<file path="src/rtl/booth_dot_accum_if.sv">
// Bundles the product-in and result-out handshakes of the Booth dot-product
// accumulator. The master drives jobs and products; the slave is the accumulator.
interface booth_dot_accum_if #(
    parameter int N     = 16,
    parameter int ACC_W = 40,
    parameter int LEN_W = 8
);
    logic                    start;
    logic [LEN_W-1:0]        len;
    logic                    prod_valid;
    logic                    prod_ready;
    logic signed [2*N-1:0]   Product;
    logic                    acc_valid;
    logic                    acc_ready;
    logic signed [ACC_W-1:0] Acc;
    logic                    overflow;
    logic                    busy;

    modport master (
        output start, len, prod_valid, Product, acc_ready,
        input  prod_ready, acc_valid, Acc, overflow, busy
    );

    modport slave (
        input  start, len, prod_valid, Product, acc_ready,
        output prod_ready, acc_valid, Acc, overflow, busy
    );
endinterface

</file>
<file path="src/rtl/booth_dot_accum.sv">
// Sums a fixed-length stream of signed Booth products into a saturating
// signed accumulator and hands the result out over a valid/ready handshake.
module booth_dot_accum #(
    parameter int N     = 16,
    parameter int ACC_W = 40,
    parameter int LEN_W = 8
) (
    input logic               clk,
    input logic               rst,
    booth_dot_accum_if.slave  bus
);
    typedef enum logic [1:0] {
        IDLE  = 2'd0,
        ACCUM = 2'd1,
        DONE  = 2'd2
    } state_t;

    localparam logic signed [ACC_W-1:0] ACC_MAX = {1'b0, {(ACC_W-1){1'b1}}};
    localparam logic signed [ACC_W-1:0] ACC_MIN = {1'b1, {(ACC_W-1){1'b0}}};

    state_t                  state_q;
    logic signed [ACC_W-1:0] acc_q;
    logic                    overflow_q;
    logic [LEN_W-1:0]        count_q;
    logic                    prod_ready_q;
    logic                    acc_valid_q;
    logic                    busy_q;

    logic signed [ACC_W:0]   sum_d;
    logic signed [ACC_W-1:0] acc_d;
    logic                    sat_hi_d;
    logic                    sat_lo_d;
    logic                    transfer_d;

    // One guard bit is enough because ACC_W >= 2N: the two top bits of the
    // widened sum disagree exactly when the true sum left the ACC_W range.
    always_comb begin
        sum_d      = {acc_q[ACC_W-1], acc_q}
                   + {{(ACC_W+1-2*N){bus.Product[2*N-1]}}, bus.Product};
        sat_hi_d   = (sum_d[ACC_W:ACC_W-1] == 2'b01);
        sat_lo_d   = (sum_d[ACC_W:ACC_W-1] == 2'b10);
        acc_d      = sum_d[ACC_W-1:0];
        if (sat_hi_d) begin
            acc_d = ACC_MAX;
        end else if (sat_lo_d) begin
            acc_d = ACC_MIN;
        end
        transfer_d = bus.prod_valid & prod_ready_q;
    end

    // Handshake outputs are registered and updated together with the state,
    // so they always reflect the state being entered.
    always_ff @(posedge clk or posedge rst) begin
        if (rst) begin
            state_q      <= IDLE;
            acc_q        <= '0;
            overflow_q   <= 1'b0;
            count_q      <= '0;
            prod_ready_q <= 1'b0;
            acc_valid_q  <= 1'b0;
            busy_q       <= 1'b0;
        end else begin
            case (state_q)
                IDLE: begin
                    if (bus.start) begin
                        acc_q      <= '0;
                        overflow_q <= 1'b0;
                        busy_q     <= 1'b1;
                        if (bus.len != '0) begin
                            count_q      <= bus.len;
                            prod_ready_q <= 1'b1;
                            state_q      <= ACCUM;
                        end else begin
                            acc_valid_q <= 1'b1;
                            state_q     <= DONE;
                        end
                    end
                end
                ACCUM: begin
                    if (transfer_d) begin
                        acc_q   <= acc_d;
                        count_q <= count_q - 1'b1;
                        if (sat_hi_d || sat_lo_d) begin
                            overflow_q <= 1'b1;
                        end
                        if (count_q == LEN_W'(1)) begin
                            prod_ready_q <= 1'b0;
                            acc_valid_q  <= 1'b1;
                            state_q      <= DONE;
                        end
                    end
                end
                DONE: begin
                    if (bus.acc_ready) begin
                        acc_valid_q <= 1'b0;
                        busy_q      <= 1'b0;
                        state_q     <= IDLE;
                    end
                end
                default: begin
                    prod_ready_q <= 1'b0;
                    acc_valid_q  <= 1'b0;
                    busy_q       <= 1'b0;
                    state_q      <= IDLE;
                end
            endcase
        end
    end

    assign bus.prod_ready = prod_ready_q;
    assign bus.acc_valid  = acc_valid_q;
    assign bus.Acc        = acc_q;
    assign bus.overflow   = overflow_q;
    assign bus.busy       = busy_q;
endmodule
</file>
<file path="src/flat_wrapper.sv">
// flat-port wrapper written by rule: the top's interface ports become plain ports
module booth_dot_accum_flat 
#(
    parameter int N     = 16,
    parameter int ACC_W = 40,
    parameter int LEN_W = 8
)
  (clk, rst, bus_start, bus_len, bus_prod_valid, bus_Product, bus_acc_ready, bus_prod_ready, bus_acc_valid, bus_Acc, bus_overflow, bus_busy);
  booth_dot_accum_if #(.N(N), .ACC_W(ACC_W), .LEN_W(LEN_W)) bus_i ();
  input logic clk;
  input logic rst;
  input wire logic [$bits(bus_i.start)-1:0] bus_start;
  input wire logic [$bits(bus_i.len)-1:0] bus_len;
  input wire logic [$bits(bus_i.prod_valid)-1:0] bus_prod_valid;
  input wire logic [$bits(bus_i.Product)-1:0] bus_Product;
  input wire logic [$bits(bus_i.acc_ready)-1:0] bus_acc_ready;
  output wire logic [$bits(bus_i.prod_ready)-1:0] bus_prod_ready;
  output wire logic [$bits(bus_i.acc_valid)-1:0] bus_acc_valid;
  output wire logic [$bits(bus_i.Acc)-1:0] bus_Acc;
  output wire logic [$bits(bus_i.overflow)-1:0] bus_overflow;
  output wire logic [$bits(bus_i.busy)-1:0] bus_busy;
  assign bus_i.start = bus_start;
  assign bus_i.len = bus_len;
  assign bus_i.prod_valid = bus_prod_valid;
  assign bus_i.Product = bus_Product;
  assign bus_i.acc_ready = bus_acc_ready;
  assign bus_prod_ready = bus_i.prod_ready;
  assign bus_acc_valid = bus_i.acc_valid;
  assign bus_Acc = bus_i.Acc;
  assign bus_overflow = bus_i.overflow;
  assign bus_busy = bus_i.busy;
  booth_dot_accum #(.N(N), .ACC_W(ACC_W), .LEN_W(LEN_W)) u_core (.clk(clk), .rst(rst), .bus(bus_i));
endmodule
</file>
<file path="config.mk">
export PLATFORM = asap7
export DESIGN_NAME = booth_dot_accum_flat
export DESIGN_NICKNAME = d
export VERILOG_FILES = /design/src/rtl/booth_dot_accum_if.sv /design/src/rtl/booth_dot_accum.sv /design/src/flat_wrapper.sv
export SDC_FILE = /design/constraint.sdc
export NUM_CORES = 1
export LEC_CHECK = 0
export BUFFER_PORTS_ARGS = -buffer_cell BUFx2_ASAP7_75t_R
export CAP_MARGIN = 20
export CORE_MARGIN = 2
export CORE_UTILIZATION = 45
export CORNER = TC
export CTS_BUF_LIST = BUFx4_ASAP7_75t_R BUFx8_ASAP7_75t_R
export DETAILED_ROUTE_END_ITERATION = 6
export PLACE_DENSITY_LB_ADDON = 0.3
export SKIP_CTS_REPAIR_TIMING = 1
export SYNTH_ARGS = -nofsm -noshare
export SYNTH_HDL_FRONTEND = slang
export SYNTH_SLANG_ARGS = --single-unit
</file>
<file path="constraint.sdc">
# times in ps, capacitances in fF
create_clock -name clk -period 1230 [get_ports clk]
set_clock_uncertainty 5 [all_clocks]
set_input_delay 184.5 -clock clk [delete_from_list [all_inputs] [get_ports clk]]
set_output_delay 184.5 -clock clk [all_outputs]
set_load 1 [all_outputs]
</file>
# Word-level counts from Yosys, hierarchy flattened
# Index checks and enable logic that the tools add are counted.
# word_totals
out_inout_bits,44
reg_bits,54
in_bits,45
# classes
eq_ne,12
bitwise,3
reduce_logical,11
addsub,2
mux,32
# op_table
cell,count
40-bit 2-to-1 mux,4
40-bit case mux with 2 select lines,1
40-bit by 32-bit adder with 41-bit output,1
8-bit 2-to-1 mux,3
8-bit case mux with 2 select lines,1
1-bit 2-to-1 mux,13
4-bit AND reduction,3
2-bit 2-to-1 mux,5
5-bit AND reduction,2
1-bit case mux with 3 select lines,3
"8-bit by 1-bit == test with 1-bit output, second input constant",1
"2-bit by 1-bit != test with 1-bit output, second input constant",4
8-bit nonzero test,1
"8-bit by 1-bit subtractor with 8-bit output, second input constant",1
"2-bit != test, second input constant",3
2-bit case mux with 3 select lines,1
3-bit AND reduction,2
"2-bit by 1-bit == test with 1-bit output, second input constant",2
"2-bit == test, second input constant",2
2-bit logical NOT,1
1-bit NOT,2
1-bit case mux with 2 select lines,1
2-bit nonzero test,1
1-bit AND,1
1-bit logical OR,1

# Depth between registers and ports, before layout
# Gate-level depths: netlist of run 1.
# logic_depth
ltp_word,6
ltp_mapped,19
ltp_nobuf,17

# Worst setup path after synthesis of run 1
# Ideal clock, no wire load.
# synth_path
path_kind,input port to flip-flop
from,in bus_Product[27]
to,reg u_core.acc_q[37] (netlist: u_core.bus.Acc[37])
setup_ps,28.4
n_path_buf,2
path_stages,19
path_slack_ps,442.4
arrival_time_ps,754.2
t_required_ps,1196.6
cell_sequence,BUFx2 XNOR2x2 AND2x2 AND2x2 AND2x2 AND2x2 AND3x1 OR4x1 OA21x2 OA21x2 FAx1 AOI21x1 AND3x1 BUFx2 AND3x1 INVx1 AO221x1 OA211x2 NAND2x1
# synth_via
elab_chain_len,6
# synth_lines
item,line,source
"start, declared",flat_wrapper.sv:15,input wire logic [$bits(bus_i.Product)-1:0] bus_Product;
40-bit by 32-bit adder with 41-bit output *,booth_dot_accum.sv:39,"+ {{(ACC_W+1-2*N){bus.Product[2*N-1]}}, bus.Product};"
2-bit == test,booth_dot_accum.sv:41,sat_lo_d = (sum_d[ACC_W:ACC_W-1] == 2'b10);
40-bit 2-to-1 mux,booth_dot_accum.sv:45,end else if (sat_lo_d) begin
40-bit 2-to-1 mux *,booth_dot_accum.sv:43,if (sat_hi_d) begin
40-bit 2-to-1 mux *,booth_dot_accum.sv:80,if (transfer_d) begin
40-bit case mux with 2 select lines *,booth_dot_accum.sv:63,case (state_q)
"end signal, assigned",booth_dot_accum.sv:56,acc_q <= '0;
"end signal, assigned",booth_dot_accum.sv:66,acc_q <= '0;
"end signal, assigned",booth_dot_accum.sv:81,acc_q <= acc_d;
"end, declared",booth_dot_accum.sv:22,logic signed [ACC_W-1:0] acc_q;
# Every way passes the cells marked *; elsewhere a longest branch is shown, timed or not. The select of a mux whose other input is x is not followed.
# A chain may end at the register's enable or synchronous reset.

# Worst setup path after layout of run 1
# layout_path
from,in bus_Product[31]
to,reg u_core.acc_q[16] (netlist: u_core.bus.Acc[16])
# Same word-level chain as after synthesis.

==> metrics.md, run 1 <==
| Metric | Value |
|---|---|
| Initial core utilization | 0.463 |
| WP data arrival | 875 ps |
| Vias after detailed routing | 7145 |
| CP delay by family, top | compound AO/OA/AOI/OAI gates |
| Largest net degree at the start of global routing | 55 |
| Total wire length | between 2000 and 2500 um |
| Worst Path Buf+Inv | 2 |
| Cells along the critical path | BUFx2, INVx1, AO21x1, AOI22x1, OR4x1, OA21x2, OA21x2, FAx1, AOI21x1, NAND2x1, OA211x2, OAI21x1 |
| Main flop type after synthesis | DFFASRHQNx1 |
| First-pass GRT wire length | 3170 um |
| Via count of the first global-routing pass | ~6200 |
| Top-count cell post-synth | AO21x1 |
| Total grt overflow | 0 |
| Period utilization | 0.681 |
| Status | complete, no violations |
| Pwr/cell area | approximately 5700 nW/um^2 |
| Post-route cell area | 95.9 um^2 |
| Seq cells post-synth | 54 |
| Final setup margin | between 300 and 400 ps |
| Minimum clock period | approximately 840 ps |
| Number of port buffers | roughly 90 |
| Max-cap violations | 0 |
| Worst-Margin Slew | between 200 and 250 ps |
| DP Cell Count | 911 |
| Critical path class | primary input to register |
| Final slew viol count | 0 |
| Clock Pin Slew Worst Setup and Hold Paths | 30 ps |
| # setup viols final | 0 |
| Die height | 17.8 um |
| Share of post-route cells with drive strength above 1 | 0.410 |
| DP Wirelength | roughly 1600 um |
| Die area | 317 um^2 |
| Async SR Flop Fraction | 1.00 |
| Top-area cell type share of the netlist area | 0.239 |
| CTS tree | done |
| Clk root buf | BUFx4 |
| CP dominant cell by count | OA21x2 |
| WL/cell | roughly 2.2 um |
| RSZ-0062 raised after global routing | no |
| Synthesized area per cell | 0.123 um^2 |
| Total GRT Usage | 0.0745 |
| Hold Crit Class | register to register |
| Die X | 17.8 um |
| Detailed-route DRC error count | 0 |
| Row Count | 50 |
| Fin cells | 918 |
| Clock sink total | 54 |
| Routability cong. | approximately 0.58 |
| DR iter-0 viols | 169 |
| Setup TNS | 0 ps |
| Drt first pass iters | 4 |
| Worst Path Required | 1267 ps |
| Synth Instances | 699 |
| Synth Warn # | 1 |
| Core area | 185 um^2 |
| Num CTS Buffers | 5 |
| Clock Path Buffers | 2 |
| Slew margin rel. | 0.360 |
| Fin util | 0.518 |
| CP Max Fanout | 32 |
| Type of destination of the critical path | register |
| Netlist Area Pre-Place | 85.6 um^2 |
| Post-synth top cells | AO21x1, AND2x2, INVx1, DFFASRHQNx1, XNOR2x2 |
| Synth cell types | 39 |
| Leakage | 68.7 nW |
| Slowest CP cell | NAND2x1 |
| IR drop worst, VDD | 1.41 mV |
| Synth area leader | DFFASRHQNx1 |
| Max Freq | 1190 MHz |
| Vias per inst | 7.78 |
| Final net count | between 800 and 900 |
| Most area-consuming cells after synthesis | DFFASRHQNx1, AO21x1, XNOR2x2 |
| Worst Setup Start Kind | primary input |
| Final Hold Vio Count | 0 |
| Clock latency at the later pin of the worst-skew pair | 62 ps |
| Pre-CTS setup slack | 338 ps |
| N_diodes | 0 |
| Area after DPL | 95.2 um^2 |
| # IOs | 89 |
| Layout Area Growth over Synthesis | 12.0% |
| Critical Path Max Stage Delay | between 100 and 150 ps |
| Post-DRT Antenna Nets | 0 |
| Sequential fraction of the synthesis area | 0.239 |
| H-tree Lvls | 2 |
[power by group]
part / switching, mW / leakage (nW) / internal [mW] / total, mW
clock network: 0.0180 / 0.801 / 0.00835 / 0.0264
logic: 0.197 / 58.7 / 0.200 / 0.396
registers: 0.0348 / 9.19 / 0.0878 / 0.123
[stage by stage]
step / total power, mW / hold WS [ps]
floorplan: 0.460 / 51.4
CTS: 0.546 / 53.5
global route: 0.569 / 54.3
global placement: 0.519 / 53.6
finish: 0.545 / 53.8
detailed placement: 0.520 / 54.6
[registers in the layout (all words and copies together), names as in the netlist]
name / flops
u_core.bus.Acc: 40
u_core.bus.acc_valid: 1
u_core.bus.busy: 1
u_core.bus.overflow: 1
u_core.bus.prod_ready: 1
u_core.count_q: 8
u_core.state_q: 2
[worst paths after layout]
path | slack, ps | start | cells after the start | to
max in group asynchronous | 1014 | rst | 3 | u_core.bus.Acc[9]$_DFFE_PP0P_
hold / removal | 54 | u_core.bus.overflow$_DFFE_PP0P_ | 1 | u_core.bus.overflow$_DFFE_PP0P_
setup reg to reg | 458 | u_core.bus.Acc[1]$_DFFE_PP0P_ | 14 | u_core.bus.Acc[16]$_DFFE_PP0P_
min in group asynchronous | 163 | rst | 3 | u_core.bus.busy$_DFFE_PP0P_
hold reg to reg | 54 | u_core.bus.overflow$_DFFE_PP0P_ | 1 | u_core.bus.overflow$_DFFE_PP0P_
setup / recovery | 393 | bus_Product[31] | 12 | u_core.bus.Acc[16]$_DFFE_PP0P_
[per-layer routing]
| metal | global-route usage | wire length, um | vias to the layer above |
|---|---|---|---|
| M1 | - | - | 2674 |
| M2 | 0.174 | 792 | 3986 |
| M3 | 0.149 | 974 | 425 |
| M4 | 0.0234 | 208 | 60 |
| M5 | 0.0161 | 55 | 0 |
| M6 | 0 | 0 | 0 |
| M7 | 0 | 0 | - |
[cell type report]
type	instances	area (um^2)
Inverter	75	3.54
Sequential cell	54	20.5
Tap cell	100	2.92
Multi-Input combinational cell	538	59.4
Clock buffer	5	0.510
Timing Repair Buffer	90	6.59
Fill cell	1036	89.2
Tie cell	54	2.36
Clock inverter	2	0.175
[cell usage in the layout (no fill, tap or decap), types with 9 or more instances in the layout]
cell	count
BUFx2	88
AND2x2	64
INVx1	60
NAND2x1	22
INVx2	12
OR4x1	9
TIEHIx1	54
OA21x2	35
XOR2x2	15
AND3x1	37
AO221x1	9
AOI21x1	20
AO32x1	17
OR3x1	26
MAJx2	19
OR2x2	13
OAI21x1	40
XNOR2x2	42
AO22x1	9
OA211x2	25
AO21x1	84
DFFASRHQNx1	54
[worst reg2reg max path, stage by stage, from the launching register on]
cell and delay, ps:
DFFASRHQNx1 70, INVx3 16, AO222x2 44, OA211x2 42, AO21x2 34, AO221x1 37, AND3x1 19, OR4x1 49
OA21x2 29, OA21x2 25, FAx1 96, AOI21x1 94, NAND2x1 115, OA211x2 64, OAI21x1 14
[logic make-up (layout without fill, tap and decap cells)]
family | after synthesis | in the layout | synth area share
compound gates | 261 | 261 | 0.337
simple gates | 194 | 194 | 0.205
buf+inv | 106 | 172 | 0.0676
xor+xnor | 62 | 62 | 0.117
flops | 54 | 54 | 0.239
fa+ha+maj | 21 | 21 | 0.0339
other cells | 1 | 54 | 0.000511
No activity file was read; power rests on OpenSTA's default activity.
==> run 2, diff against run 1 <==
==> constraint.sdc (replaced) <==
# times in ps, capacitances in fF
create_clock -name clk -period 780 [get_ports clk]
set_clock_uncertainty 5 [all_clocks]
set_input_delay 117 -clock clk [delete_from_list [all_inputs] [get_ports clk]]
set_output_delay 117 -clock clk [all_outputs]
set_load 1 [all_outputs]
==> run 2 against run 1 <==
Net effect: sequential cell count is the same; largest cell class unchanged; combinational power grew 59%; non-clock buffer count grew 10; cell count grew 1.1%; total power grew 59%; sequential power grew 57%.
==> metrics.md, run 2 (same netlist as run 1, synthesis figures left out) <==
| Metric | Value |
|---|---|
| Final slew viol count | 0 |
| NetSw | between 0.3 and 0.4 mW |
| Slowest CP cell | FAx1 |
| Via count of the first global-routing pass | 6284 |
| DRT M2 WL | about 800 um |
| WL/cell | 2.21 um |
| Hold_ws | 52.3 ps |
| M3 wire len | 984 um |
| Clock sink total | 54 |
| Routability cong. | 0.586 |
| Post-DRT Antenna Nets | 0 |
| Switch share | 0.455 |
| CTS tree | done |
| Commonest non-fill, non-tap cells in the layout | BUFx2, AO21x1, AND2x2, INVx1 |
| Hold Crit Class | register to register |
| First-pass GRT wire length | roughly 3200 um |
| Num CTS Buffers | 5 |
| Pre-CTS setup slack | 31.4 ps |
| Period utilization | 0.886 |
| Drt first pass iters | 4 |
| Type of destination of the critical path | register |
| Status | complete, no violations |
| H-tree Lvls | 2 |
| Worst Path Required | 820 ps |
| Internal | about 0.47 mW |
| Clock Pin Slew Worst Setup and Hold Paths | 32 ps |
| CP Max Fanout | 8 |
| Number of port buffers | 88 |
| Slew margin rel. | 0.204 |
| M4 Wirelength | 222 um |
| Worst Hold Depth | 1 |
| Worst-Margin Slew | 255 ps |
| Final setup margin | between 80 and 90 ps |
| Commonest non-fill, non-tap cell in the layout | BUFx2 |
| Worst Setup Start Kind | register |
| Detailed-route DRC error count | 0 |
| Clk root buf | BUFx4 |
| N_diodes | 0 |
| Die height | 17.8 um |
| Post-route cell area | 96.8 um^2 |
| Fin cells | about 930 |
| Sequential Power Share | 0.223 |
| R2R setup slack | between 80 and 90 ps |
| # setup viols final | 0 |
| Final net count | around 880 |
| Final Hold Vio Count | 0 |
| Layout Area Growth over Synthesis | 13.0% |
| Total power | 0.867 mW |
| Vias per inst | 7.72 |
| Fin util | 0.523 |
| Clock latency at the later pin of the worst-skew pair | roughly 63 ps |
| Area after DPL | 96.1 um^2 |
| # IOs | slightly below 90 |
| Die area | 317 um^2 |
| Cells along the critical path | INVx3, AO222x2, OA211x2, AO21x2, AO221x1, AND3x1, OR4x1, OA21x2, OA21x2, FAx1, AO21x1, OR3x1, OR3x1, AO221x1, OA211x2, NAND2x1 |
| Total grt overflow | 0 |
| Setup TNS | 0 ps |
| Max-cap violations | 0 |
| Core area | about 190 um^2 |
| Total wire length | 2050 um |
| Critical Path Max Stage Delay | just over 90 ps |
| DP Cell Count | 921 |
| Minimum clock period | around 700 ps |
| R2R depth | 16 |
| Total GRT Usage | 0.0759 |
| Leakage | between 70 and 80 nW |
| Largest net degree at the start of global routing | 55 |
| Max Freq | between 1000 and 1500 MHz |
| Max FFs per register | 40 |
| Die X | 17.8 um |
| Critical path class | register to register |
| DR iter-0 viols | 171 |
| Clk pwr share | 0.048 |
| Pwr/cell area | a little under 9000 nW/um^2 |
| DP Wirelength | 1600 um |
| Share of post-route cells with drive strength above 1 | 0.417 |
| Row Count | 50 |
| RSZ-0062 raised after global routing | no |
| Initial core utilization | 0.463 |
| Clock Path Buffers | 2 |
| Vias after detailed routing | 7165 |
| IR drop worst, VDD | 2.39 mV |
| WP data arrival | approximately 730 ps |
| Combinational Power Share | 0.729 |
==> run 2: cell types whose count changed in the layout (fill, tap and decap cells not counted) <==
| cell | delta |
|---|---|
| BUFx3 | +10 |
==> run 2: worst max-delay path, delay by kind of cell (launching register included) <==
family	cells	cell delay, ps
and+or+nand+nor	5	164
buffers and inverters	1	18
DFF	1	73
adders and majority gates	1	93
AOI/OAI and AO/OA	9	315
==> run 2: path summary, 6_finish.rpt <==
check,from,end
setup / recovery,u_core.bus.Acc[2]$_DFFE_PP0P_,u_core.bus.Acc[37]$_DFFE_PP0P_
hold / removal,u_core.bus.overflow$_DFFE_PP0P_,u_core.bus.overflow$_DFFE_PP0P_
setup reg to reg,u_core.bus.Acc[2]$_DFFE_PP0P_,u_core.bus.Acc[37]$_DFFE_PP0P_
hold reg to reg,u_core.bus.overflow$_DFFE_PP0P_,u_core.bus.overflow$_DFFE_PP0P_
max in group asynchronous,rst,u_core.bus.Acc[22]$_DFFE_PP0P_
min in group asynchronous,rst,u_core.bus.Acc[33]$_DFFE_PP0P_
==> run 2: cell type report <==
type	count	area, um^2
repair buffers	100	7.46
multi-input cells	538	59.4
well taps	100	2.92
flip-flops and latches	54	20.5
tie cells	54	2.36
inverters	75	3.54
fillers	1090	88.4
clock buffers	5	0.510
clock inverters	2	0.175
==> run 2: power by group through the flow <==
stage	Sequential, mW	Combinational, mW	Clock [mW]
floorplan	0.176	0.549	0
global placement	0.196	0.629	0
detailed placement	0.195	0.632	0
CTS	0.193	0.633	0.0428
global route	0.197	0.662	0.0453
finish	0.193	0.631	0.0420
==> run 2: per-layer routing <==
| metal | part of all wire | track usage |
|---|---|---|
| M3 | 0.48 | 0.149 |
| M7 | 0 | 0 |
| M5 | 0.031 | 0.0179 |
| M4 | 0.11 | 0.0268 |
| M2 | 0.38 | 0.175 |
| M6 | 0 | 0 |
==> run 3, diff against run 2 <==
--- a/config.mk
+++ b/config.mk
@@ -12,7 +12,7 @@
 export CORNER = TC
 export CTS_BUF_LIST = BUFx4_ASAP7_75t_R BUFx8_ASAP7_75t_R
 export DETAILED_ROUTE_END_ITERATION = 6
-export PLACE_DENSITY_LB_ADDON = 0.3
+export PLACE_DENSITY = 0.78
 export SKIP_CTS_REPAIR_TIMING = 1
 export SYNTH_ARGS = -nofsm -noshare
 export SYNTH_HDL_FRONTEND = slang
==> run 3 against run 2 <==
Net effect: global-route usage about the same; count of clock-buffer cells in the layout did not move; total power hardly changed; sequential share of layout area barely moved; cell count unchanged; worst hold slack lost 0.27 ps; combinational power about the same; clock power rose by 4%; non-clock buffer count decreased by 1; via count about the same.
==> metrics.md, run 3 (same netlist as run 1, synthesis figures left out) <==
| Metric | Value |
|---|---|
| Clock sink total | 54 |
| Detailed-route DRC error count | 0 |
| Drt first pass iters | 4 |
| First-pass GRT wire length | 3200 um |
| DRT M2 WL | 781 um |
| WP data arrival | just over 700 ps |
| Vias after detailed routing | 7159 |
| Total wire length | about 2000 um |
| Worst Path Required | 820 ps |
| Commonest non-fill, non-tap cells in the layout | BUFx2, AO21x1, AND2x2, INVx1 |
| Type of destination of the critical path | register |
| Post-DRT Antenna Nets | 0 |
| Top layer in use | M5 |
| RSZ-0062 raised after global routing | no |
| Fin cells | 928 |
| Worst-Margin Slew | 253 ps |
| Max-cap violations | 0 |
| Period utilization | 0.876 |
| Routability cong. | 0.582 |
| Worst Path Buf+Inv | 0 |
| IR drop worst, VDD | 1.94 mV |
| Die height | 17.8 um |
| Die X | 17.8 um |
| Via count of the first global-routing pass | 6360 |
| Core area | 185 um^2 |
| Critical path class | register to register |
| Slew margin rel. | 0.210 |
| H-tree Lvls | 2 |
| # IOs | just under 90 |
| Final slew viol count | 0 |
| DR iter-0 viols | roughly 200 |
| Slowest CP cell | FAx1 |
| CP delay by family, top | compound AO/OA/AOI/OAI gates |
| Share of post-route cells with drive strength above 1 | 0.417 |
| Final net count | 874 |
| DP Wirelength | 1560 um |
| Register Area | around 20 um^2 |
| # setup viols final | 0 |
| Pwr/cell area | 8950 nW/um^2 |
| Total GRT Usage | 0.0756 |
| Layout Area Growth over Synthesis | 13.0% |
| Commonest non-fill, non-tap cell in the layout | BUFx2 |
| Filler cells | 1033 |
| Vias per inst | 7.71 |
| Critical Path Max Stage Delay | approximately 90 ps |
| Setup TNS | 0 ps |
| Largest net degree at the start of global routing | 55 |
| Hold Crit Class | register to register |
| M3 wire len | 950 um |
| Row Count | 50 |
| WL/cell | 2.17 um |
| Die area | 317 um^2 |
| Final Hold Vio Count | 0 |
| Clock latency at the later pin of the worst-skew pair | between 60 and 70 ps |
| Number of port buffers | 88 |
| Worst Setup Start Kind | register |
| Status | complete, no violations |
| Clock Pin Slew Worst Setup and Hold Paths | 33 ps |
| Total grt overflow | 0 |
| Minimum clock period | 683 ps |
| Cells along the critical path | XNOR2x2, AND2x2, AO32x1, OR2x2, AO221x1, AND3x1, OR4x1, OA21x2, OA21x2, FAx1, AO21x1, OR3x1, OR3x1, AO221x1, OA211x2, NAND2x1 |
| Num CTS Buffers | 5 |
| Leakage | between 70 and 80 nW |
| Clk root buf | BUFx4 |
| CP Max Fanout | 8 |
| Max Freq | around 1500 MHz |
| DP Cell Count | 920 |
| Area occupied by multi-input gates | 59.4 um^2 |
| M4 Wirelength | 207 um |
| Max FFs per register | 40 |
| N_diodes | 0 |
| Clock Path Buffers | 2 |
| Initial core utilization | 0.463 |
| CTS tree | done |
[run 3: changes by cell type in the layout (fill, tap and decap cells not counted)]
cell and change:
BUFx3 -1, INVx2 +1, INVx5 -1, INVx6 +1
[run 3: stage by stage]
step	instance area [um^2]	hold WS [ps]	worst slack, ps	power, mW	utilization
floorplan	88.0	51.4	59.9	0.725	-
detailed placement	96.0	54.0	33.2	0.822	0.519
global placement	96.0	53.5	41.3	0.818	0.519
CTS	96.8	52.9	96.9	0.866	0.523
global route	96.8	55.2	72.3	0.903	0.523
finish	96.8	52.0	97.0	0.866	0.523
[run 3: per-layer routing]
metal | up-vias | global-route usage
M2 | 3971 | 0.178
M5 | 0 | 0.0218
M1 | 2693 | -
M6 | 0 | 0
M7 | - | 0
M3 | 435 | 0.146
M4 | 60 | 0.0224
[run 3: power breakdown]
part	switching, mW	leakage, nW	internal (mW)
combinational	0.311	60.2	0.318
sequential	0.0547	9.19	0.138
clock	0.0300	0.878	0.0136
total	0.395	70.2	0.470
[run 3: final cells by class]
class	count	share of cell area
tap	100	0.0301
timing repair buffer	99	0.0762
clock buffer	5	0.00527
tie	54	0.0244
inverter	75	0.0366
sequential	54	0.212
clock inverter	3	0.00256
multi-input combinational	538	0.613
[run 3: final timing paths]
| check | from | depth (start not counted) | end | slack (ps) |
|---|---|---|---|---|
| max | u_core.bus.Acc[17]$_DFFE_PP0P_ | 16 | u_core.bus.Acc[37]$_DFFE_PP0P_ | 97 |
| min | u_core.bus.overflow$_DFFE_PP0P_ | 1 | u_core.bus.overflow$_DFFE_PP0P_ | 52 |
| max reg2reg | u_core.bus.Acc[17]$_DFFE_PP0P_ | 16 | u_core.bus.Acc[37]$_DFFE_PP0P_ | 97 |
| min reg2reg | u_core.bus.overflow$_DFFE_PP0P_ | 1 | u_core.bus.overflow$_DFFE_PP0P_ | 52 |
| max in group asynchronous | rst | 2 | u_core.bus.Acc[27]$_DFFE_PP0P_ | 616 |
| min in group asynchronous | rst | 2 | u_core.count_q[4]$_DFFE_PP0P_ | 108 |
[run 3: worst register-to-register path, stage by stage, from the launching register on]
cell	delay, ps
DFFASRHQNx1	80
XNOR2x2	45
AND2x2	23
AO32x1	35
OR2x2	26
AO221x1	34
AND3x1	18
OR4x1	48
OA21x2	28
OA21x2	25
FAx1	92
AO21x1	43
OR3x1	50
OR3x1	36
AO221x1	28
OA211x2	38
NAND2x1	11
